==> src/rtl/div_unit.sv <==
// Iterative radix-2 restoring divider for RV32M DIV/DIVU/REM/REMU.
// It produces one quotient bit per clock, and resolves divide-by-zero and signed overflow on start.
module div_unit #(
  parameter int unsigned WIDTH = 32
) (
  input  logic             clk,
  input  logic             reset,
  input  logic             start,
  input  logic             kill,
  input  logic [WIDTH-1:0] a,
  input  logic [WIDTH-1:0] b,
  input  logic [2:0]       funct3,
  output logic             busy,
  output logic             done,
  output logic [WIDTH-1:0] result
);

  localparam int unsigned CntW = $clog2(WIDTH) + 1;
  localparam logic [CntW-1:0] LastCnt = CntW'(WIDTH - 1);
  localparam logic [WIDTH-1:0] MinNeg = {1'b1, {(WIDTH-1){1'b0}}};

  typedef enum logic [1:0] {StIdle, StCalc, StDone} state_e;

  state_e           state_q, state_d;
  logic [WIDTH-1:0] rem_q, rem_d, quo_q, quo_d, div_q, div_d, result_q, result_d;
  logic [CntW-1:0]  cnt_q, cnt_d;
  logic             rem_sel_q, rem_sel_d, neg_quo_q, neg_quo_d, neg_rem_q, neg_rem_d;

  logic             is_signed;
  logic [WIDTH-1:0] a_abs, b_abs, rem_it, quo_it, fin_res;
  logic [WIDTH:0]   shifted;
  logic             ge;

  // funct3[2] is always 1 for M-extension divides; only bits [1:0] select the operation.
  logic unused_funct3;
  assign unused_funct3 = funct3[2];

  assign is_signed = ~funct3[0];
  assign a_abs     = (is_signed && a[WIDTH-1]) ? -a : a;
  assign b_abs     = (is_signed && b[WIDTH-1]) ? -b : b;

  // Compare in WIDTH+1 bits; when ge holds, the difference always fits in WIDTH bits.
  assign shifted = {rem_q, quo_q[WIDTH-1]};
  assign ge      = shifted >= {1'b0, div_q};
  assign rem_it  = ge ? (shifted[WIDTH-1:0] - div_q) : shifted[WIDTH-1:0];
  assign quo_it  = {quo_q[WIDTH-2:0], ge};
  assign fin_res = rem_sel_q ? (neg_rem_q ? -rem_it : rem_it)
                             : (neg_quo_q ? -quo_it : quo_it);

  always_comb begin
    state_d   = state_q;
    rem_d     = rem_q;
    quo_d     = quo_q;
    div_d     = div_q;
    cnt_d     = cnt_q;
    rem_sel_d = rem_sel_q;
    neg_quo_d = neg_quo_q;
    neg_rem_d = neg_rem_q;
    result_d  = result_q;
    if (kill) begin
      state_d = StIdle;
    end else begin
      unique case (state_q)
        StIdle, StDone: begin
          state_d = StIdle;
          if (start) begin
            rem_sel_d = funct3[1];
            neg_quo_d = is_signed & (a[WIDTH-1] ^ b[WIDTH-1]);
            neg_rem_d = is_signed & a[WIDTH-1];
            div_d     = b_abs;
            if (b == '0) begin
              state_d  = StDone;
              result_d = funct3[1] ? a : '1;
            end else if (is_signed && a == MinNeg && b == '1) begin
              state_d  = StDone;
              result_d = funct3[1] ? '0 : a;
            end else begin
              state_d = StCalc;
              cnt_d   = '0;
              rem_d   = '0;
              quo_d   = a_abs;
            end
          end
        end
        StCalc: begin
          rem_d = rem_it;
          quo_d = quo_it;
          cnt_d = cnt_q + CntW'(1);
          if (cnt_q == LastCnt) begin
            state_d  = StDone;
            result_d = fin_res;
          end
        end
        default: state_d = StIdle;
      endcase
    end
  end

  always_ff @(posedge clk or posedge reset) begin
    if (reset) begin
      state_q   <= StIdle;
      rem_q     <= '0;
      quo_q     <= '0;
      div_q     <= '0;
      cnt_q     <= '0;
      rem_sel_q <= 1'b0;
      neg_quo_q <= 1'b0;
      neg_rem_q <= 1'b0;
      result_q  <= '0;
    end else begin
      state_q   <= state_d;
      rem_q     <= rem_d;
      quo_q     <= quo_d;
      div_q     <= div_d;
      cnt_q     <= cnt_d;
      rem_sel_q <= rem_sel_d;
      neg_quo_q <= neg_quo_d;
      neg_rem_q <= neg_rem_d;
      result_q  <= result_d;
    end
  end

  assign busy   = (state_q == StCalc);
  assign done   = (state_q == StDone);
  assign result = result_q;

endmodule
==> config.mk <==
export PLATFORM = asap7
export DESIGN_NAME = div_unit
export DESIGN_NICKNAME = d
export VERILOG_FILES = /design/src/rtl/div_unit.sv
export SDC_FILE = /design/constraint.sdc
export NUM_CORES = 1
export LEC_CHECK = 0
export ABC_AREA = 1
export BUFFER_PORTS_ARGS = -buffer_cell BUFx2_ASAP7_75t_R
export CAP_MARGIN = 0
export CORE_MARGIN = 2
export CORE_UTILIZATION = 45
export CORNER = TC
export CTS_CLUSTER_SIZE = 8
export DETAILED_ROUTE_END_ITERATION = 10
export PLACE_DENSITY_LB_ADDON = 0.05
export SLEW_MARGIN = 25
export SYNTH_ARGS = -nofsm -noshare
export SYNTH_HDL_FRONTEND = slang
export SYNTH_SLANG_ARGS = --single-unit
==> constraint.sdc <==
# times in ps, capacitances in fF
create_clock -name clk -period 580 [get_ports clk]
set_input_delay 0 -clock clk [delete_from_list [all_inputs] [get_ports clk]]
set_output_delay 0 -clock clk [all_outputs]
set_load 0.5 [all_outputs]
==> asap7_excerpts/config.mk <==
# Excerpt of asap7/config.mk
# The design's config.mk overrides what is set with ?=.
export DONT_USE_CELLS          = *x1p*_ASAP7* *xp*_ASAP7*
export DONT_USE_CELLS          += SDF* ICG*
export MIN_ROUTING_LAYER       ?= M2
export MIN_CLK_ROUTING_LAYER   ?= M4
export MAX_ROUTING_LAYER       ?= M7
==> asap7_excerpts/tech.lef <==
# Excerpt of asap7/lef/asap7_tech_1x_201209.lef
LAYER M1
  TYPE ROUTING ;
  DIRECTION VERTICAL ;
  PITCH 0.036 ;
  WIDTH 0.018 ;
END M1
LAYER M2
  TYPE ROUTING ;
  DIRECTION HORIZONTAL ;
  WIDTH 0.018 ;
  PITCH 0.045 0.036 ;
END M2
LAYER M3
  TYPE ROUTING ;
  DIRECTION VERTICAL ;
  PITCH 0.036 ;
  WIDTH 0.018 ;
END M3
LAYER M4
  TYPE ROUTING ;
  DIRECTION HORIZONTAL ;
  PITCH 0.048 ;
  WIDTH 0.024 ;
END M4
LAYER M5
  TYPE ROUTING ;
  DIRECTION VERTICAL ;
  PITCH 0.048 ;
  WIDTH 0.024 ;
END M5
LAYER M6
  TYPE ROUTING ;
  DIRECTION HORIZONTAL ;
  PITCH 0.064 ;
  WIDTH 0.032 ;
END M6
LAYER M7
  TYPE ROUTING ;
  DIRECTION VERTICAL ;
  PITCH 0.064 ;
  WIDTH 0.032 ;
  TYPE ROUTING ;
  DIRECTION VERTICAL ;
END M7
# Excerpt of asap7/lef/asap7sc7p5t_28_R_1x_220121a.lef
SITE asap7sc7p5t
  CLASS CORE ;
  SIZE 0.054 BY 0.270 ;
END asap7sc7p5t
==> asap7_excerpts/setRC.tcl <==
# Excerpt of asap7/setRC.tcl
# kohm/um and fF/um, for estimates until the routed wires are extracted.
set_layer_rc -layer M2 -resistance 4.62311E-02 -capacitance 1.84542E-01
set_layer_rc -layer M3 -resistance 3.63251E-02 -capacitance 1.53955E-01
set_layer_rc -layer M4 -resistance 2.03083E-02 -capacitance 1.89434E-01
set_layer_rc -layer M5 -resistance 1.93005E-02 -capacitance 1.71593E-01
set_layer_rc -layer M6 -resistance 1.18619E-02 -capacitance 1.76146E-01
set_layer_rc -layer M7 -resistance 1.25311E-02 -capacitance 1.47030E-01
set_wire_rc -signal -resistance 3.23151E-02 -capacitance 1.73323E-01
set_wire_rc -clock -resistance 5.13971E-02 -capacitance 1.44549E-01
==> asap7_excerpts/cells.lib <==
/* Excerpt of the cell library that the flow read, with its values unchanged. It holds, for a
   selection of cell families, the type with the most instances after synthesis of run 1. Some cells
   of the worst setup path after layout of run 1 are included. Delay tables are given for some arcs
   of that path, cut to the rows and columns near its slews and loads. The other tables are samples,
   cut to their first index points. All files have the units and conditions of the first. Everything
   else is left out. */
/* asap7/lib/NLDM/asap7sc7p5t_INVBUF_RVT_TT_nldm_220122.lib.gz */
library (asap7sc7p5t_INVBUF_RVT_TT_nldm_211120) {
  delay_model : table_lookup;
  capacitive_load_unit (1,ff);
  leakage_power_unit : "1pW";
  time_unit : "1ps";
  voltage_unit : "1V";
  nom_temperature : 25;
  nom_voltage : 0.7;
  operating_conditions (PVT_0P7V_25C) {
    process : 1;
    temperature : 25;
    voltage : 0.7;
  }
  lu_table_template (delay_template_7x7_x1) {
    variable_1 : input_net_transition;
    variable_2 : total_output_net_capacitance;
  }
  cell (BUFx6f_ASAP7_75t_R) {
    area : 0.1458;
    pin (Y) {
      direction : output;
      function : "A";
      timing () {
        related_pin : "A";
        timing_sense : positive_unate;
        timing_type : combinational;
        cell_fall (delay_template_7x7_x1) {
          index_1 ("20, 40, 80");
          index_2 ("5.76, 11.52, 23.04");
          values ( \
            "23.4789, 27.2467, 33.9522", \
            "29.6023, 33.501, 40.2615", \
            "38.1133, 42.1747, 49.1103" \
          );
        }
      }
    }
    pin (A) {
      direction : input;
      capacitance : 1.20287;
    }
  }
  cell (INVx1_ASAP7_75t_R) {
    area : 0.04374;
    leakage_power () {
      value : 51.1588;
    }
    pin (Y) {
      direction : output;
      function : "!A";
      timing () {
        related_pin : "A";
        timing_sense : negative_unate;
        timing_type : combinational;
        cell_fall (delay_template_7x7_x1) {
          index_1 ("20, 40, 80");
          index_2 ("0.72, 1.44, 2.88");
          values ( \
            "10.1061, 13.3743, 18.4017", \
            "13.269, 17.8226, 24.5832", \
            "17.3575, 23.7179, 33.1966" \
          );
        }
      }
    }
    pin (A) {
      direction : input;
      capacitance : 0.619928;
    }
  }
}
/* asap7/lib/NLDM/asap7sc7p5t_SIMPLE_RVT_TT_nldm_211120.lib.gz */
library (asap7sc7p5t_SIMPLE_RVT_TT_nldm_211120) {
  lu_table_template (delay_template_7x7_x1) {
    variable_1 : input_net_transition;
    variable_2 : total_output_net_capacitance;
  }
  power_lut_template (power_template_7x7_x1) {
    variable_1 : input_transition_time;
    variable_2 : total_output_net_capacitance;
  }
  cell (AND3x1_ASAP7_75t_R) {
    area : 0.08748;
    pin (Y) {
      direction : output;
      function : "(A * B * C)";
      timing () {
        related_pin : "A";
        timing_sense : positive_unate;
        timing_type : combinational;
        cell_rise (delay_template_7x7_x1) {
          index_1 ("10, 20, 40");
          index_2 ("2.88, 5.76, 11.52");
          values ( \
            "33.423, 45.264, 68.1175", \
            "36.242, 48.0587, 70.9473", \
            "41.3084, 53.1461, 75.9972" \
          );
        }
      }
    }
    pin (A) {
      direction : input;
      capacitance : 0.589755;
    }
    pin (B) {
      direction : input;
      capacitance : 0.553015;
    }
    pin (C) {
      direction : input;
      capacitance : 0.55229;
    }
  }
  cell (NAND2x1_ASAP7_75t_R) {
    area : 0.08748;
    leakage_power () {
      value : 91.2355;
    }
    pin (Y) {
      direction : output;
      function : "(!A) + (!B)";
      internal_power () {
        related_pin : "B";
        rise_power (power_template_7x7_x1) {
          index_1 ("5, 10");
          index_2 ("0.72, 1.44, 2.88");
          values ( \
            "0.193895, 0.201608, 0.207855", \
            "0.186267, 0.19231, 0.1993" \
          );
        }
      }
    }
    pin (A) {
      direction : input;
      capacitance : 0.990183;
    }
    pin (B) {
      direction : input;
      capacitance : 0.990331;
    }
  }
  cell (NOR2x1_ASAP7_75t_R) {
    area : 0.08748;
    leakage_power () {
      value : 82.0628;
    }
    pin (Y) {
      direction : output;
      function : "(!A * !B)";
      internal_power () {
        related_pin : "B";
        rise_power (power_template_7x7_x1) {
          index_1 ("5, 10, 20");
          index_2 ("0.72, 1.44, 2.88");
          values ( \
            "0.228081, 0.232551, 0.235763", \
            "0.22085, 0.227728, 0.229636", \
            "0.215885, 0.21955, 0.223622" \
          );
        }
      }
    }
    pin (A) {
      direction : input;
      capacitance : 1.00136;
    }
    pin (B) {
      direction : input;
      capacitance : 1.01718;
    }
  }
  cell (NOR2x2_ASAP7_75t_R) {
    area : 0.1458;
    pin (Y) {
      direction : output;
      function : "(!A * !B)";
      timing () {
        related_pin : "B";
        timing_sense : negative_unate;
        timing_type : combinational;
        cell_fall (delay_template_7x7_x1) {
          index_1 ("10, 20, 40, 80");
          index_2 ("1.44, 2.88, 5.76, 11.52");
          values ( \
            "9.17407, 11.6296, 16.5004, 25.9813", \
            "11.8038, 14.945, 20.0166, 29.4381", \
            "15.4181, 19.7415, 26.3428, 36.6075", \
            "20.3562, 26.1443, 35.2838, 48.8873" \
          );
        }
      }
    }
    pin (A) {
      direction : input;
      capacitance : 1.93079;
    }
    pin (B) {
      direction : input;
      capacitance : 2.05083;
    }
  }
}
=== Yosys cells after proc, flatten, opt, wreduce, memory -nomap -nowiden ===
Index checks and enable logic that the tools add are counted.

* Bits in registers: 139
* Input bits: 71
* Output and inout bits: 34
* Word-level logic and storage cells: 74

* $add $sub $neg: 6
* $lt $le $gt $ge: 1
* Equality and inequality tests: 11
* Muxes and demuxes: 31
* Bitwise logic cells: 5
* Reductions and logical operators: 11

{| class="wikitable"
|+ Operators with widths
! kind !! number
|-
| $mux 32 || 18
|-
| $pmux 32 s2 || 3
|-
| $neg 32->32 || 4
|-
| $eq 32x32->1 const B || 2
|-
| $ge 33x32->1 || 1
|-
| $logic_not 32->1 || 1
|-
| $sub 32x32->32 || 1
|-
| $mux 6 || 3
|-
| $pmux 6 s2 || 1
|-
| $mux 2 || 5
|-
| $reduce_and 5->1 || 2
|-
| $add 6x1->6 const B || 1
|-
| $eq 6x5->1 const B || 1
|-
| $ne 2x2->1 const B || 3
|-
| $logic_and 1x1->1 || 4
|-
| $pmux 2 s2 || 1
|-
| $ne 3x2->1 const B || 1
|-
| $ne 3x3->1 const B || 1
|-
| $reduce_and 3->1 || 1
|-
| $and 1x1->1 || 2
|-
| $eq 2x1->1 const B || 1
|-
| $eq 2x2->1 const B || 1
|-
| $logic_not 2->1 || 1
|-
| $ne 2x1->1 const B || 1
|-
| other kinds (4) || 5
|}

=== Depth between registers and ports, before layout ===
Gate-level depths: netlist of run 1.

* Depth after elaboration: 8
* Depth in mapped cells: 23
* Depth with buffers taken out: 22

=== Least setup slack after synthesis of run 1 ===
Ideal clock, no wire load.

* Kind: flip-flop to flip-flop
* From: register rem_q[11]
* To: register result_q[20] (netlist: result[20])
* Library setup time: 23.2 ps
* Data arrival time: 505.5 ps
* Required time: 556.8 ps
* Path slack: 51.4 ps
* Cell stages (with the launch flop): 21
* Path buffers: 2
* Clock period less this slack: 528.6 ps
* Path through: DFFASRHQNx1 XOR2x2 NOR2x2 NAND2x1 NOR2x1 NAND2x1 OAI21x1 AOI21x1 BUFx6f OAI21x1 BUFx6f NAND2x1 OAI21x1 NAND3x1 NOR2x1 NAND2x2 NAND2x2 NAND2x1 XOR2x1 AOI21x1 OAI21x1

* Cells in the longest elaborated chain, start to end: 7
* Elaborated cells on any way between the ends: 10
* Those cells by class: 3 x add/sub; 1 x order compare; 6 x mux

{| class="wikitable"
|+ Ends and longest elaborated chain
! what !! RTL line !! text
|-
| start: declaration || 25 || <nowiki>logic [WIDTH-1:0] rem_q, rem_d, quo_q, quo_d, div_q, div_d, result_q, result_d;</nowiki>
|-
| start signal: assignment || 112 || <nowiki>rem_q <= rem_d;</nowiki>
|-
| $sub 32x32->32 / $ge 33x32->1 (equally long branches) || 45, 44 ||
|-
| $mux 32 || 45 || <nowiki>assign rem_it = ge ? (shifted[WIDTH-1:0] - div_q) : shifted[WIDTH-1:0];</nowiki>
|-
| $neg 32->32 || 47 || <nowiki>assign fin_res = rem_sel_q ? (neg_rem_q ? -rem_it : rem_it)</nowiki>
|-
| $mux 32 || 47 ||
|-
| $mux 32 (*) || 47 ||
|-
| $mux 32 (*) || 89 || <nowiki>if (cnt_q == LastCnt) begin</nowiki>
|-
| $pmux 32 s2 (*) || 63 || <nowiki>unique case (state_q)</nowiki>
|-
| end signal: assignment || 119 || <nowiki>result_q <= result_d;</nowiki>
|-
| end: declaration || 25 ||
|}

Every way passes the cells marked *; elsewhere a longest branch is shown, timed or not. The select of a mux whose other input is x is not followed.
A chain may end at the register's enable or synchronous reset.

=== Worst setup path after layout of run 1 ===
* From: register rem_q[19]
* To: register result_q[15] (netlist: result[15])

* Cells in the longest elaborated chain, start to end: 7
* Elaborated cells on any way between the ends: 9
* Those cells by class: 2 x add/sub; 1 x order compare; 6 x mux

{| class="wikitable"
|+ Ends and longest elaborated chain
! what !! RTL line !! text
|-
| $ge 33x32->1 (*) || 44 || <nowiki>assign ge = shifted >= {1'b0, div_q};</nowiki>
|-
| $mux 32 || 45 ||
|-
| $neg 32->32 || 47 ||
|-
| $mux 32 || 47 ||
|-
| $mux 32 (*) || 47 ||
|-
| $mux 32 (*) || 89 ||
|-
| $pmux 32 s2 (*) || 63 ||
|}

Marks and branches as above.

=== Use of the excerpt's cells after synthesis of run 1 ===
{| class="wikitable"
|+ Cells by type
! cell type !! number !! total area (um2)
|-
| INVx1 || 271 || 11.854
|-
| NOR2x1 || 200 || 17.496
|-
| NAND2x1 || 199 || 17.409
|-
| AND3x1 || 73 || 6.386
|-
| NOR2x2 || 10 || 1.458
|-
| BUFx6f || 6 || 0.875
|-
| types not in the excerpt (38) || 1132 || 165.789
|-
| total || 1891 || 221.266
|}

=== Worst setup path after layout of run 1, arc by arc ===
Loads are pin plus wire capacitance. Wire resistance can move a delay away from a plain table lookup.

* Kind: flip-flop to flip-flop
* Clock arrival at the launching flip-flop: 84.5 ps

{| class="wikitable"
|+ Arcs
! cell type !! pins !! transitions !! input wire delay (ps) !! slew at the input (ps) !! load (fF) !! cell delay (ps)
|-
| DFFASRHQNx1 || CLK->QN || rise->fall || 0.0 || 12.1 || 4.80 || 78.4
|-
| XOR2x2 || A->Y || fall->rise || 0.3 || 53.2 || 3.25 || 49.2
|-
| NOR2x2 || B->Y || rise->fall || 0.3 || 21.2 || 4.43 || 17.9
|-
| NAND2x2 || B->Y || fall->rise || 0.3 || 23.9 || 4.57 || 21.4
|-
| NOR2x2 || A->Y || rise->fall || 0.8 || 29.7 || 3.51 || 20.2
|-
| NAND2x1 || B->Y || fall->rise || 0.2 || 21.4 || 1.20 || 16.0
|-
| OAI21x1 || A1->Y || rise->fall || 0.1 || 18.6 || 1.22 || 11.9
|-
| AOI21x1 || A1->Y || fall->rise || 0.1 || 17.9 || 5.09 || 30.1
|-
| OAI21x1 || B->Y || rise->fall || 0.6 || 51.9 || 2.14 || 24.2
|-
| BUFx6f || A->Y || fall->fall || 0.2 || 27.6 || 17.01 || 31.1
|-
| BUFx3 || A->Y || fall->fall || 3.8 || 29.2 || 4.43 || 28.9
|-
| NAND2x1 || B->Y || fall->rise || 0.4 || 15.8 || 1.04 || 13.4
|-
| NAND2x1 || B->Y || rise->fall || 0.1 || 16.1 || 2.96 || 16.5
|-
| NOR2x1 || B->Y || fall->rise || 0.4 || 24.3 || 1.08 || 14.9
|-
| NAND2x1 || B->Y || rise->fall || 0.1 || 17.7 || 2.65 || 16.1
|-
| NOR2x1 || B->Y || fall->rise || 0.2 || 21.5 || 2.54 || 20.5
|-
| AND3x1 || A->Y || rise->rise || 0.4 || 31.1 || 3.78 || 42.4
|-
| INVx1 || A->Y || rise->fall || 0.8 || 40.0 || 1.91 || 20.0
|-
| AO21x1 || A1->Y || fall->fall || 0.1 || 22.8 || 0.87 || 25.8
|-
| AO21x1 || A2->Y || fall->fall || 0.1 || 12.4 || 1.13 || 22.7
|-
| AOI21x1 || A2->Y || fall->rise || 0.1 || 12.9 || 0.71 || 12.3
|}

* Data arrival time: 627.6 ps
* Required time: 640.0 ps
* Path slack: 12.5 ps

==> run_results.csv, run 1 <==
group,metric,value,unit
routing,avg_vias_per_cell,7.411,
die,die-width,26.17,µm
worst_setup_path,path_cells,"XOR2x2 -> NOR2x2 -> NAND2x2 -> NOR2x2 -> NAND2x1 -> OAI21x1 -> AOI21x1 -> OAI21x1 -> BUFx6f -> BUFx3 -> NAND2x1 -> NAND2x1 -> NOR2x1 -> NAND2x1 -> NOR2x1 -> AND3x1 -> INVx1 -> AO21x1 -> AO21x1 -> AOI21x1",
routing,post_drt_wl_per_cell,2.480,µm
sta,final-hold-violation-count,0,
pwr,ir_worst_vdd,4.852,mV
cts,numCtsBuffers,17,
global_route,grt_max_degree,73,
yosys,mean_instance_size_in_the_synthesized_netlist,0.1170,µm²
worst_setup_path,worstPathMaxFanout,14,
worst_setup_path,setup.worst_path.start,"rem_q[19]",
placement,place.port_buffers,103,
worst_setup_path,endpoint_of_the_most_critical_setup_path,"result[15]",
sta,setup_tns,0,ps
routing,drt_iter0_markers,289,
run,max_cap_viol_count,0,
cts,cts.path.max_buffers,2,
cts,htree_num_levels,4,
worst_setup_path,cpMaxStageDelayCell,"DFFASRHQNx1_ASAP7_75t_R",
sta,final-setup-viol-count,0,
yosys,ys_ff_latch,139,
placement,placement.setup.worst_slack,6.153,ps
cts,clk_root_buffer_cell,"BUFx8_ASAP7_75t_R",
sta,hold_ws,5.076,ps
global_route,grt_pass1_wl,9247,µm
die,start_util,45.81,%
die,core,483.0,µm²
worst_setup_path,rrSetupSlack,12,ps
placement,dp_hpwl,4746,µm
layout,fin_util,54.09,%
yosys,synth_cell_type_count,44,
routing,final_antenna_net_count,0,
pwr,leakagePower,0.1951,µW
sta,worst_slew_margin_rel,28.80,%
sta,layout_setup_ws,12.48,ps
global_route,grt_usage,10.90,%
outcome,status,"completed",
sta,worst_clock_skew,9.847,ps
placement,placed_area,240.1,µm²
layout,final_cell_area,261.3,µm²
worst_setup_path,critPathRequiredTime,640,ps
layout,final_layout_size_suffix_gt1_share,31.71,%
die,io_pins,105,
cts,path_clk_slew,13,ps
die,die_h,26.17,µm
layout,n_antenna_cell,0,
worst_setup_path,cpMostUsedCell,"NAND2x1_ASAP7_75t_R",
worst_setup_path,worst_endpoint_data_arrival_time,628,ps
sta,final.period_utilization,97.85,%
routing,drt_wl_total,6213,µm
pwr,power.density_cell_area,12180,nW/µm²
cts,cts_tree,"done",
worst_setup_path,worst_r2r_path_depth,20,
sta,final_report_max_slew_violation_count,0,
worst_setup_path,timing_worst_setup_path_type,"reg -> reg",
routing,route.detailed.drc,0,
yosys,synth.yosys.warnings,1,
sta,tightest_slew,227.8,ps
layout,area.growth.synth_to_final,18.07,%
layout,final.fill_count,2738,
sta,period_needed,567.5,ps
global_route,via_count_of_the_first_global_routing_pass,16318,
placement,globalplace.congestion,0.6195,
yosys,synth_cells,1891,
worst_setup_path,startpoint_type,"flop",
worst_setup_path,worst_r2r_endpoint,"result[15]",
layout,most-common-layout-cells,"BUFx2_ASAP7_75t_R (272), INVx1_ASAP7_75t_R (267), NOR2x1_ASAP7_75t_R (199), NAND2x1_ASAP7_75t_R (196), AO21x1_ASAP7_75t_R (189)",
yosys,summed_instance_area_of_the_synthesized_netlist,221.3,µm²
hold_path,holdCritPathClass,"in -> reg",
layout,layout_commonest_cell,"BUFx2_ASAP7_75t_R",
yosys,yosysSeqAreaShare,23.81,%
worst_setup_path,critical_path.endpoint_type,"flop",
cts,worstSkewPairLatency,85,ps
layout,fin_nets,2404,
routing,vias,18564,
sta,max_clock_freq,1.762,GHz
routing,drtPass1Iterations,4,
cts,cts_sinks,139,
die,core.rowCount,81,
sta,grt_setup_unrepaired,"true",
die,dieArea,685.1,µm²
global_route,gr-total-overflow,0,
worst_setup_path,worst_path_largest_cell_delay,78,ps
worst_setup_path,r2r-start,"rem_q[19]",
## layout make-up
type                            instances  area (µm²)  area share (%)
Clock inverter                          9      0.7582          0.2902
Multi-Input combinational cell       1383       149.0           57.02
Inverter                              276       12.25           4.688
Tie cell                              139       6.080           2.327
Timing Repair Buffer                  376       29.79           11.40
Sequential cell                       139       52.69           20.17
Tap cell                              162       4.724           1.808
Clock buffer                           21       5.992           2.294
## cell usage after synthesis, drive strengths merged
cell type  instances  area [µm²]
INV              276       12.16
NOR2             210       18.95
NAND2            208       18.72
AO21             190       16.64
OAI21            144       16.80
DFFASRHQN        139       52.69
AOI21             92       10.73
BUF               92       7.625
XOR2              91       14.65
AND3              75       6.692
OA21              65       6.634
AND2              62       5.424
NAND3             33       5.424
MAJ               32       4.199
XNOR2             31       4.972
OR3               26       2.274
OAI22             22       3.208
AND4              16       1.633
AO22              15       1.968
AO32              13       1.516
OA22              13       1.895
AND5               9       1.050
AOI221             9       1.837
NOR3               9       1.443
OR2                7      0.6124
OA211              4      0.4666
OR4                3      0.3062
AOI211             2      0.3499
AOI22              1      0.1458
FA                 1      0.2041
TIEHI              1     0.04374
## state kept, by name, summed over array words and instances (netlist names)
register   flops
div_q         32
rem_sel_q      1
cnt_q          6
state_q        2
neg_rem_q      1
result        32
quo_q         32
rem_q         32
neg_quo_q      1
## metal layers
layer	vias to the layer above	track usage (%)	routed length [µm]
M7	-	0	0
M6	0	0	0
M5	0	2.172	128
M4	86	2.794	559
M3	1011	21.45	2975
M2	10511	26.64	2550
M1	6956	-	-
## metrics by stage
step	total power [µW]	instances
after floorplan	2383	2029
after global placement	2730	2288
after detailed placement	2734	2288
after CTS	3133	2486
after global routing	3302	2505
final	3182	2505
## worst min-delay path by stage
stage	startpoint	slack, ps	to	cells after the start
detailed placement	a[29]	31	quo_q[29]	3
global placement	a[29]	31	quo_q[29]	3
CTS	a[28]	0.3	result[28]	6
global route	a[21]	1	quo_q[21]	5
finish	b[0]	5	div_q[0]	5
floorplan	a[29]	7	quo_q[29]	2
## cells by family (layout without fill, tap and decap cells)
family	Yosys count	in the layout	share of synthesized area [%]
flops	139	139	23.81
buf+inv	368	682	8.942
compound gates	570	570	28.10
simple gates	658	658	28.26
other cells	1	139	0.01977
fa+ha+maj	33	33	1.990
xor+xnor	122	122	8.869
## power by group
group | switching (µW) | internal [µW] | total (µW)
clock | 143 | 225 | 368
combinational | 1380 | 950 | 2330
sequential | 97.7 | 385 | 482
total | 1620 | 1560 | 3180
## critical path, delay by kind of cell, from the launching register on
kind                   cells  cell delay, ps
XOR/XNOR                   1              49
AND/OR/NAND/NOR           10             199
AO/OA/AOI/OAI              6             127
buffers and inverters      3              80
flip-flops                 1              78
## timing repair
| action | in CTS | in global routing |
|---|---|---|
| setup buffers | 0 | 16 |
| setup endpoints to repair | 0 | 16 |
| hold endpoints to repair | 161 | 1 |
| hold buffers | 168 | 1 |
Power figures use the tool's default switching activity.
==> run 2, diff against run 1 <==
--- a/config.mk
+++ b/config.mk
@@ -5,7 +5,6 @@
 export SDC_FILE = /design/constraint.sdc
 export NUM_CORES = 1
 export LEC_CHECK = 0
-export ABC_AREA = 1
 export BUFFER_PORTS_ARGS = -buffer_cell BUFx2_ASAP7_75t_R
 export CAP_MARGIN = 0
 export CORE_MARGIN = 2
==> run 2 against run 1 <==
Sequential share of layout area rose by 0.39 points. Clock power barely moved. Synthesized cell count fell by 15%. Largest power group unchanged. The run now ends with negative setup slack unresolved. Cell area fell by 1.9%. Sequential cell count did not move. Highest routed layer is now M6. Synthesized area fell by 5.7%. Register-to-register slack got worse by 17 ps. Via count fell by 3.9%.
==> run_results.csv, run 2 <==
group,metric,value,unit
outcome,status,"finished with violations",
outcome,violations_in_the_final_reports,"negative setup slack",
pwr,combinational_fraction_of_design_power,72.3,%
routing,drtPass1Iterations,4,
pwr,switchingPower,1509,µW
die,core.rowCount,79,
cts,numCtsBuffers,17,
pwr,intPower,2049,µW
sta,final-hold-violation-count,0,
routing,avg_vias_per_cell,7.887,
hold_path,holdPathStages,4,
routing,post_drt_wl_per_cell,2.688,µm
layout,layout_commonest_cell,"BUFx2_ASAP7_75t_R",
placement,dp_hpwl,4770,µm
yosys,synth.yosys.warnings,1,
cts,cts_sinks,139,
pwr,sw_frac_of_total,42.40,%
cts,worstSkewPairLatency,86,ps
sta,final.period_utilization,100.7,%
worst_setup_path,r2r-start,"rem_q[11]",
worst_setup_path,timing_worst_setup_path_type,"reg -> reg",
yosys,synth.cells.most_frequent,"DFFASRHQNx1_ASAP7_75t_R (139), XNOR2x2_ASAP7_75t_R (127), AO21x1_ASAP7_75t_R (124)",
hold_path,worstHoldStart,"kill",
layout,most-common-layout-cells,"BUFx2_ASAP7_75t_R (240), BUFx3_ASAP7_75t_R (174), DFFASRHQNx1_ASAP7_75t_R (139), TIEHIx1_ASAP7_75t_R (139), XNOR2x2_ASAP7_75t_R (127)",
die,dieArea,651.9,µm²
layout,final.fill_count,2582,
sta,tightest_slew,230.7,ps
yosys,async_reset_ff_share,100.0,%
routing,vias,17841,
layout,final_layout_size_suffix_gt1_share,50.05,%
cts,htree_num_levels,4,
pwr,power.density_cell_area,13890,nW/µm²
worst_setup_path,setup.worst_path.start,"rem_q[11]",
pwr,leakagePower,0.2215,µW
worst_setup_path,critPathRequiredTime,639,ps
hold_path,holdCritPathClass,"in -> reg",
sta,worst_slew_margin_rel,27.92,%
yosys,synth_cells,1598,
yosys,summed_instance_area_of_the_synthesized_netlist,208.7,µm²
yosys,synth_cell_type_count,40,
cts,cts.path.max_buffers,2,
worst_setup_path,critical_path.endpoint_type,"flop",
yosys,synthMostInstantiatedCell,"DFFASRHQNx1_ASAP7_75t_R",
layout,n_antenna_cell,0,
routing,route.detailed.drc,0,
global_route,grt_pass1_wl,8971,µm
global_route,gr-total-overflow,0,
yosys,mean_instance_size_in_the_synthesized_netlist,0.1306,µm²
pwr,power_frac_clock,10.4,%
worst_setup_path,worst_r2r_endpoint,"result[30]",
sta,hold_ws,4.355,ps
yosys,netlist_top_cells_area,"DFFASRHQNx1_ASAP7_75t_R (25%), XNOR2x2_ASAP7_75t_R (9.8%), OA21x2_ASAP7_75t_R (5.5%)",
sta,grt_setup_unrepaired,"true",
cts,path_clk_slew,13,ps
sta,setup_tns,-5.737,ps
global_route,grt_usage,11.09,%
routing,final_antenna_net_count,0,
yosys,ys_ff_latch,139,
worst_setup_path,rrSetupSlack,-4,ps
worst_setup_path,worstPathMaxFanout,5,
die,die-width,25.53,µm
global_route,grt_max_degree,89,
layout,multiInputGateArea,144.2,µm²
sta,final_report_max_slew_violation_count,0,
layout,ff_latch_area,52.69,µm²
routing,drt_wl_total,6081,µm
cts,clk_root_buffer_cell,"BUFx8_ASAP7_75t_R",
run,max_cap_viol_count,0,
die,start_util,45.63,%
yosys,post-synth-top-area-cell,"DFFASRHQNx1_ASAP7_75t_R",
worst_setup_path,worst_endpoint_data_arrival_time,643,ps
placement,dpl.cell_count,2084,
die,io_pins,105,
pwr,ir_worst_vdd,5.257,mV
worst_setup_path,startpoint_type,"flop",
placement,place.port_buffers,103,
pwr,power.share.sequential,17.3,%
yosys,yosysSeqAreaShare,25.25,%
placement,globalplace.congestion,0.6097,
layout,area.growth.synth_to_final,22.81,%
routing,drt_iter0_markers,380,
sta,worst_clock_skew,10.88,ps
worst_setup_path,worst_r2r_path_depth,16,
cts,cts_tree,"done",
yosys,netlist.area_leader.share,25.25,%
sta,final-setup-viol-count,2,
layout,final_cell_count_no_fill,2262,
yosys,synth-main-ff-cell,"DFFASRHQNx1_ASAP7_75t_R",
sta,layout_setup_ws,-4.069,ps
die,core,457.3,µm²
die,die_h,25.53,µm
hold_path,hold_path_end,"rem_q[24]",
global_route,via_count_of_the_first_global_routing_pass,15653,
sta,max_clock_freq,1.712,GHz
sta,period_needed,584.1,ps
layout,fin_nets,2164,
run 2: cell types whose count changed after synthesis, moves of 32 or more:
cell | previous run | this run
NOR2x1_ASAP7_75t_R | 200 | 19
INVx1_ASAP7_75t_R | 271 | 114
OAI21x1_ASAP7_75t_R | 144 | 45
NAND2x1_ASAP7_75t_R | 199 | 101
XNOR2x2_ASAP7_75t_R | 31 | 127
OA211x2_ASAP7_75t_R | 4 | 77
AO21x1_ASAP7_75t_R | 189 | 124
OA21x2_ASAP7_75t_R | 65 | 112
XOR2x2_ASAP7_75t_R | 87 | 47
OR2x2_ASAP7_75t_R | 7 | 40
AOI21x1_ASAP7_75t_R | 92 | 60
run 2: power by group through the flow:
stage | Combinational [µW] | Sequential (µW) | Clock [µW]
3_3_place_gp | 2500 | 621 | 0
5_1_grt | 2670 | 627 | 385
2_1_floorplan | 1940 | 603 | 0
6_report | 2570 | 617 | 369
4_1_cts | 2530 | 615 | 373
3_5_place_dp | 2510 | 620 | 0
run 2: cells by family (layout without fill, tap and decap cells):
group / count (synthesis) / count (layout) / share of synthesized area, %
fa+ha+maj: 44 / 44 / 2.802
flops: 139 / 139 / 25.25
compound gates: 553 / 553 / 31.56
simple gates: 475 / 475 / 21.14
xor+xnor: 174 / 174 / 13.37
other cells: 1 / 139 / 0.02096
buf+inv: 212 / 580 / 5.842
run 2: metrics by stage:
stage / instance area, µm² / total power (µW) / util [%] / worst slack [ps]
2_1_floorplan: 215.0 / 2546 / - / 0.9753
3_3_place_gp: 237.1 / 3121 / 51.84 / -6.390
5_1_grt: 256.3 / 3682 / 56.04 / -14.88
3_5_place_dp: 237.1 / 3129 / 51.84 / -9.054
6_report: 256.3 / 3559 / 56.04 / -4.069
4_1_cts: 254.0 / 3523 / 55.55 / -1.490
run 2: routing by layer:
layer	vias to the layer above	track usage, %	wire [µm]
M1	6615	-	-
M2	10124	24.27	2284
M3	981	23.79	3135
M4	117	2.973	494
M5	4	2.662	165
M6	0	0	1
M7	-	0	0
run 2: cell type report:
class	count	area share, %
clock buffer	22	2.407
clock inverter	9	0.2845
inverter	114	1.980
multi-input combinational	1246	56.29
sequential	139	20.56
tap	158	1.798
tie	139	2.373
timing repair buffer	435	14.31
run 2: worst max-delay path, stage by stage (launching register included):
cell and delay (ps):
DFFASRHQNx1_ASAP7_75t_R 71, XNOR2x2_ASAP7_75t_R 40, BUFx6f_ASAP7_75t_R 18, BUFx3_ASAP7_75t_R 16, AND4x1_ASAP7_75t_R 33, AND2x2_ASAP7_75t_R 23, OAI21x1_ASAP7_75t_R 10, OA211x2_ASAP7_75t_R 48
OR4x1_ASAP7_75t_R 40, OA211x2_ASAP7_75t_R 46, NOR3x1_ASAP7_75t_R 19, OA33x2_ASAP7_75t_R 34, AND5x1_ASAP7_75t_R 45, AND5x1_ASAP7_75t_R 45, OAI21x1_ASAP7_75t_R 10, OA211x2_ASAP7_75t_R 45
OAI22x1_ASAP7_75t_R 15
run 2: worst max-delay path by stage:
stage,slack [ps],end
5_1_grt,-15,result[27]
4_1_cts,-1,result[29]
2_1_floorplan,1,result[18]
6_report,-4,result[30]
3_5_place_dp,-9,result[29]
3_3_place_gp,-6,result[29]
run 2: what timing repair did:
| action | in CTS | in global routing |
|---|---|---|
| pin swaps | 2 | 8 |
| endpoints found under the hold margin | 130 | 28 |
| hold buffers | 135 | 1 |
| endpoints found under the setup margin | 7 | 16 |
| gates resized for setup | 2 | 5 |
| setup buffers | 1 | 4 |
| cloned | 1 | 1 |
==> run 3, diff against run 2 <==
--- a/config.mk
+++ b/config.mk
@@ -10,9 +10,11 @@
 export CORE_MARGIN = 2
 export CORE_UTILIZATION = 45
 export CORNER = TC
+export CTS_CLUSTER_DIAMETER = 5
 export CTS_CLUSTER_SIZE = 8
 export DETAILED_ROUTE_END_ITERATION = 10
 export PLACE_DENSITY_LB_ADDON = 0.05
+export RECOVER_POWER = 100
 export SLEW_MARGIN = 25
 export SYNTH_ARGS = -nofsm -noshare
 export SYNTH_HDL_FRONTEND = slang
==> run 3 against run 2 <==
The run still ends with negative setup slack unresolved. Sequential cell count unchanged. Clock skew decreased by 2.5 ps. Cell area decreased by 0.46%. Sequential power about the same. Hold slack improved by 2.5 ps. Critical path type unchanged. Largest power group unchanged.
==> run_results.csv, run 3 (synthesized netlist as in run 2, its figures left out) <==
group,metric,value,unit
global_route,global_route.usage.m2,24.27,%
outcome,status,"finished with violations",
cts,numCtsBuffers,17,
layout,fin_nets,2164,
placement,place.port_buffers,103,
sta,final-hold-violation-count,0,
cts,clk_root_buffer_cell,"BUFx8_ASAP7_75t_R",
routing,post_drt_wl_per_cell,2.694,µm
worst_setup_path,worst_endpoint_data_arrival_time,640,ps
sta,worst_clock_skew,8.408,ps
sta,final-setup-viol-count,1,
layout,most-common-layout-cells,"BUFx2_ASAP7_75t_R (252), BUFx3_ASAP7_75t_R (169), DFFASRHQNx1_ASAP7_75t_R (139), TIEHIx1_ASAP7_75t_R (139), XNOR2x2_ASAP7_75t_R (127)",
global_route,gr-total-overflow,0,
global_route,use_m4,2.973,%
die,dieArea,651.9,µm²
layout,final_cell_area,255.1,µm²
pwr,power.density_cell_area,13930,nW/µm²
sta,final_report_max_slew_violation_count,0,
placement,dp_hpwl,4770,µm
pwr,report.power.total,3553,µW
worst_setup_path,critPathBufInv,2,
sta,grt_setup_unrepaired,"true",
routing,final_antenna_net_count,0,
layout,final_layout_size_suffix_gt1_share,49.95,%
worst_setup_path,path_cells,"XNOR2x2 -> BUFx6f -> BUFx3 -> AND4x1 -> AND2x2 -> OAI21x1 -> OA211x2 -> OR4x1 -> OA211x2 -> NOR3x1 -> OA33x2 -> AND5x1 -> AND5x1 -> OAI21x1 -> OA211x2 -> OAI22x1",
routing,drt_wl_total,6094,µm
die,core,457.3,µm²
worst_setup_path,worst_path_largest_cell_delay,71,ps
global_route,use_m3,23.79,%
cts,worstSkewPairLatency,84,ps
layout,fin_util,55.79,%
routing,route.detailed.drc,0,
worst_setup_path,worstPathMaxFanout,5,
sta,worst_slew_margin_rel,8.705,%
worst_setup_path,critical_path.endpoint_type,"flop",
cts,path_clk_slew,13,ps
pwr,leakagePower,0.2192,µW
routing,vias,17853,
worst_setup_path,critPathRequiredTime,639,ps
layout,n_antenna_cell,0,
sta,layout_setup_ws,-1.327,ps
cts,cts_sinks,139,
worst_setup_path,critical-path-top-delay-family,"compound AO/OA/AOI/OAI gates",
sta,hold_ws,6.845,ps
placement,placed_area,237.1,µm²
die,io_pins,105,
run,max_cap_viol_count,0,
worst_setup_path,cpMostUsedCell,"OA211x2_ASAP7_75t_R",
worst_setup_path,startpoint_type,"flop",
cts,cts.path.max_buffers,2,
die,die-width,25.53,µm
worst_setup_path,cpMaxStageDelayCell,"DFFASRHQNx1_ASAP7_75t_R",
global_route,via_count_of_the_first_global_routing_pass,15653,
routing,drt_iter0_markers,384,
layout,area.growth.synth_to_final,22.26,%
placement,globalplace.congestion,0.6097,
routing,avg_vias_per_cell,7.893,
sta,period_needed,581.3,ps
worst_setup_path,rrSetupSlack,-1,ps
sta,final.period_utilization,100.2,%
global_route,busiest_layer,"M2",
die,die_h,25.53,µm
sta,tightest_slew,292.1,ps
die,core.rowCount,79,
global_route,grt_pass1_wl,8971,µm
pwr,ir_worst_vdd,5.266,mV
layout,layout_commonest_cell,"BUFx2_ASAP7_75t_R",
outcome,violations_in_the_final_reports,"negative setup slack",
cts,htree_num_levels,4,
die,start_util,45.63,%
cts,cts_tree,"done",
global_route,grt_usage,11.09,%
sta,max_clock_freq,1.720,GHz
global_route,grt_max_degree,89,
worst_setup_path,timing_worst_setup_path_type,"reg -> reg",
routing,drtPass1Iterations,4,
hold_path,holdCritPathClass,"in -> reg",
run 3: cell count changes in the layout (fill, tap and decap cells not counted):
| cell | before | now |
|---|---|---|
| BUFx2_ASAP7_75t_R | 240 | 252 |
| BUFx12f_ASAP7_75t_R | 2 | 0 |
| BUFx3_ASAP7_75t_R | 174 | 169 |
| INVx1_ASAP7_75t_R | 110 | 112 |
| INVx2_ASAP7_75t_R | 3 | 2 |
| BUFx6f_ASAP7_75t_R | 18 | 14 |
| INVx4_ASAP7_75t_R | 3 | 2 |
| BUFx24_ASAP7_75t_R | 2 | 1 |
run 3: worst register-to-register path: stages, from the launching register on:
cell and delay [ps]:
DFFASRHQNx1_ASAP7_75t_R 71, XNOR2x2_ASAP7_75t_R 40, BUFx6f_ASAP7_75t_R 18, BUFx3_ASAP7_75t_R 16, AND4x1_ASAP7_75t_R 33, AND2x2_ASAP7_75t_R 23
OAI21x1_ASAP7_75t_R 10, OA211x2_ASAP7_75t_R 48, OR4x1_ASAP7_75t_R 41, OA211x2_ASAP7_75t_R 46, NOR3x1_ASAP7_75t_R 20, OA33x2_ASAP7_75t_R 34
AND5x1_ASAP7_75t_R 45, AND5x1_ASAP7_75t_R 45, OAI21x1_ASAP7_75t_R 10, OA211x2_ASAP7_75t_R 45, OAI22x1_ASAP7_75t_R 15
run 3: timing repair:
| action | in CTS | in global routing |
|---|---|---|
| resized for setup | 2 | 5 |
| pin swaps | 2 | 8 |
| setup buffers | 1 | 4 |
| endpoints found under the setup margin | 7 | 16 |
| hold buffers | 135 | 1 |
| hold endpoints to repair | 130 | 28 |
| cloned | 1 | 1 |
run 3: worst paths after layout:
| check | from | end | cells past startpoint |
|---|---|---|---|
| setup / recovery | rem_q[11] | result[30] | 16 |
| hold / removal | a[22] | quo_q[22] | 6 |
| setup reg to reg | rem_q[11] | result[30] | 16 |
| hold reg to reg | result[24] | result[24] | 1 |
| max in group asynchronous | reset | div_q[11] | 8 |
| min in group asynchronous | reset | result[19] | 7 |
run 3: power breakdown:
group	leakage (µW)	switching, µW	internal [µW]	total, µW
clock network	0.0105	139	230	369
registers	0.0239	158	459	618
logic	0.185	1210	1360	2570
total	0.219	1510	2040	3550
run 3: routing by layer:
metal  share of wire [%]  wire [µm]
M2                    37       2284
M3                    51       3130
M4                   8.4        514
M5                   2.7        164
M6                 0.016          1
M7                     0          0
run 3: stage by stage:
step / setup slack (ps) / instances / setup TNS (ps)
after CTS: -1.490 / 2252 / -2.223
after global routing: -14.88 / 2262 / -124.3
after detailed placement: -9.054 / 2084 / -12.12
after global placement: -6.390 / 2084 / -6.755
final: -1.327 / 2262 / -1.327
after floorplan: 0.9753 / 1736 / 0
run 3: layout make-up:
class	instances	area [µm²]
Fill cell	2593	202.2
Timing Repair Buffer	435	35.56
Tap cell	158	4.607
Clock inverter	9	0.7290
Tie cell	139	6.080
Multi-Input combinational cell	1246	144.2
Clock buffer	22	6.167
Sequential cell	139	52.69
Inverter	114	5.016
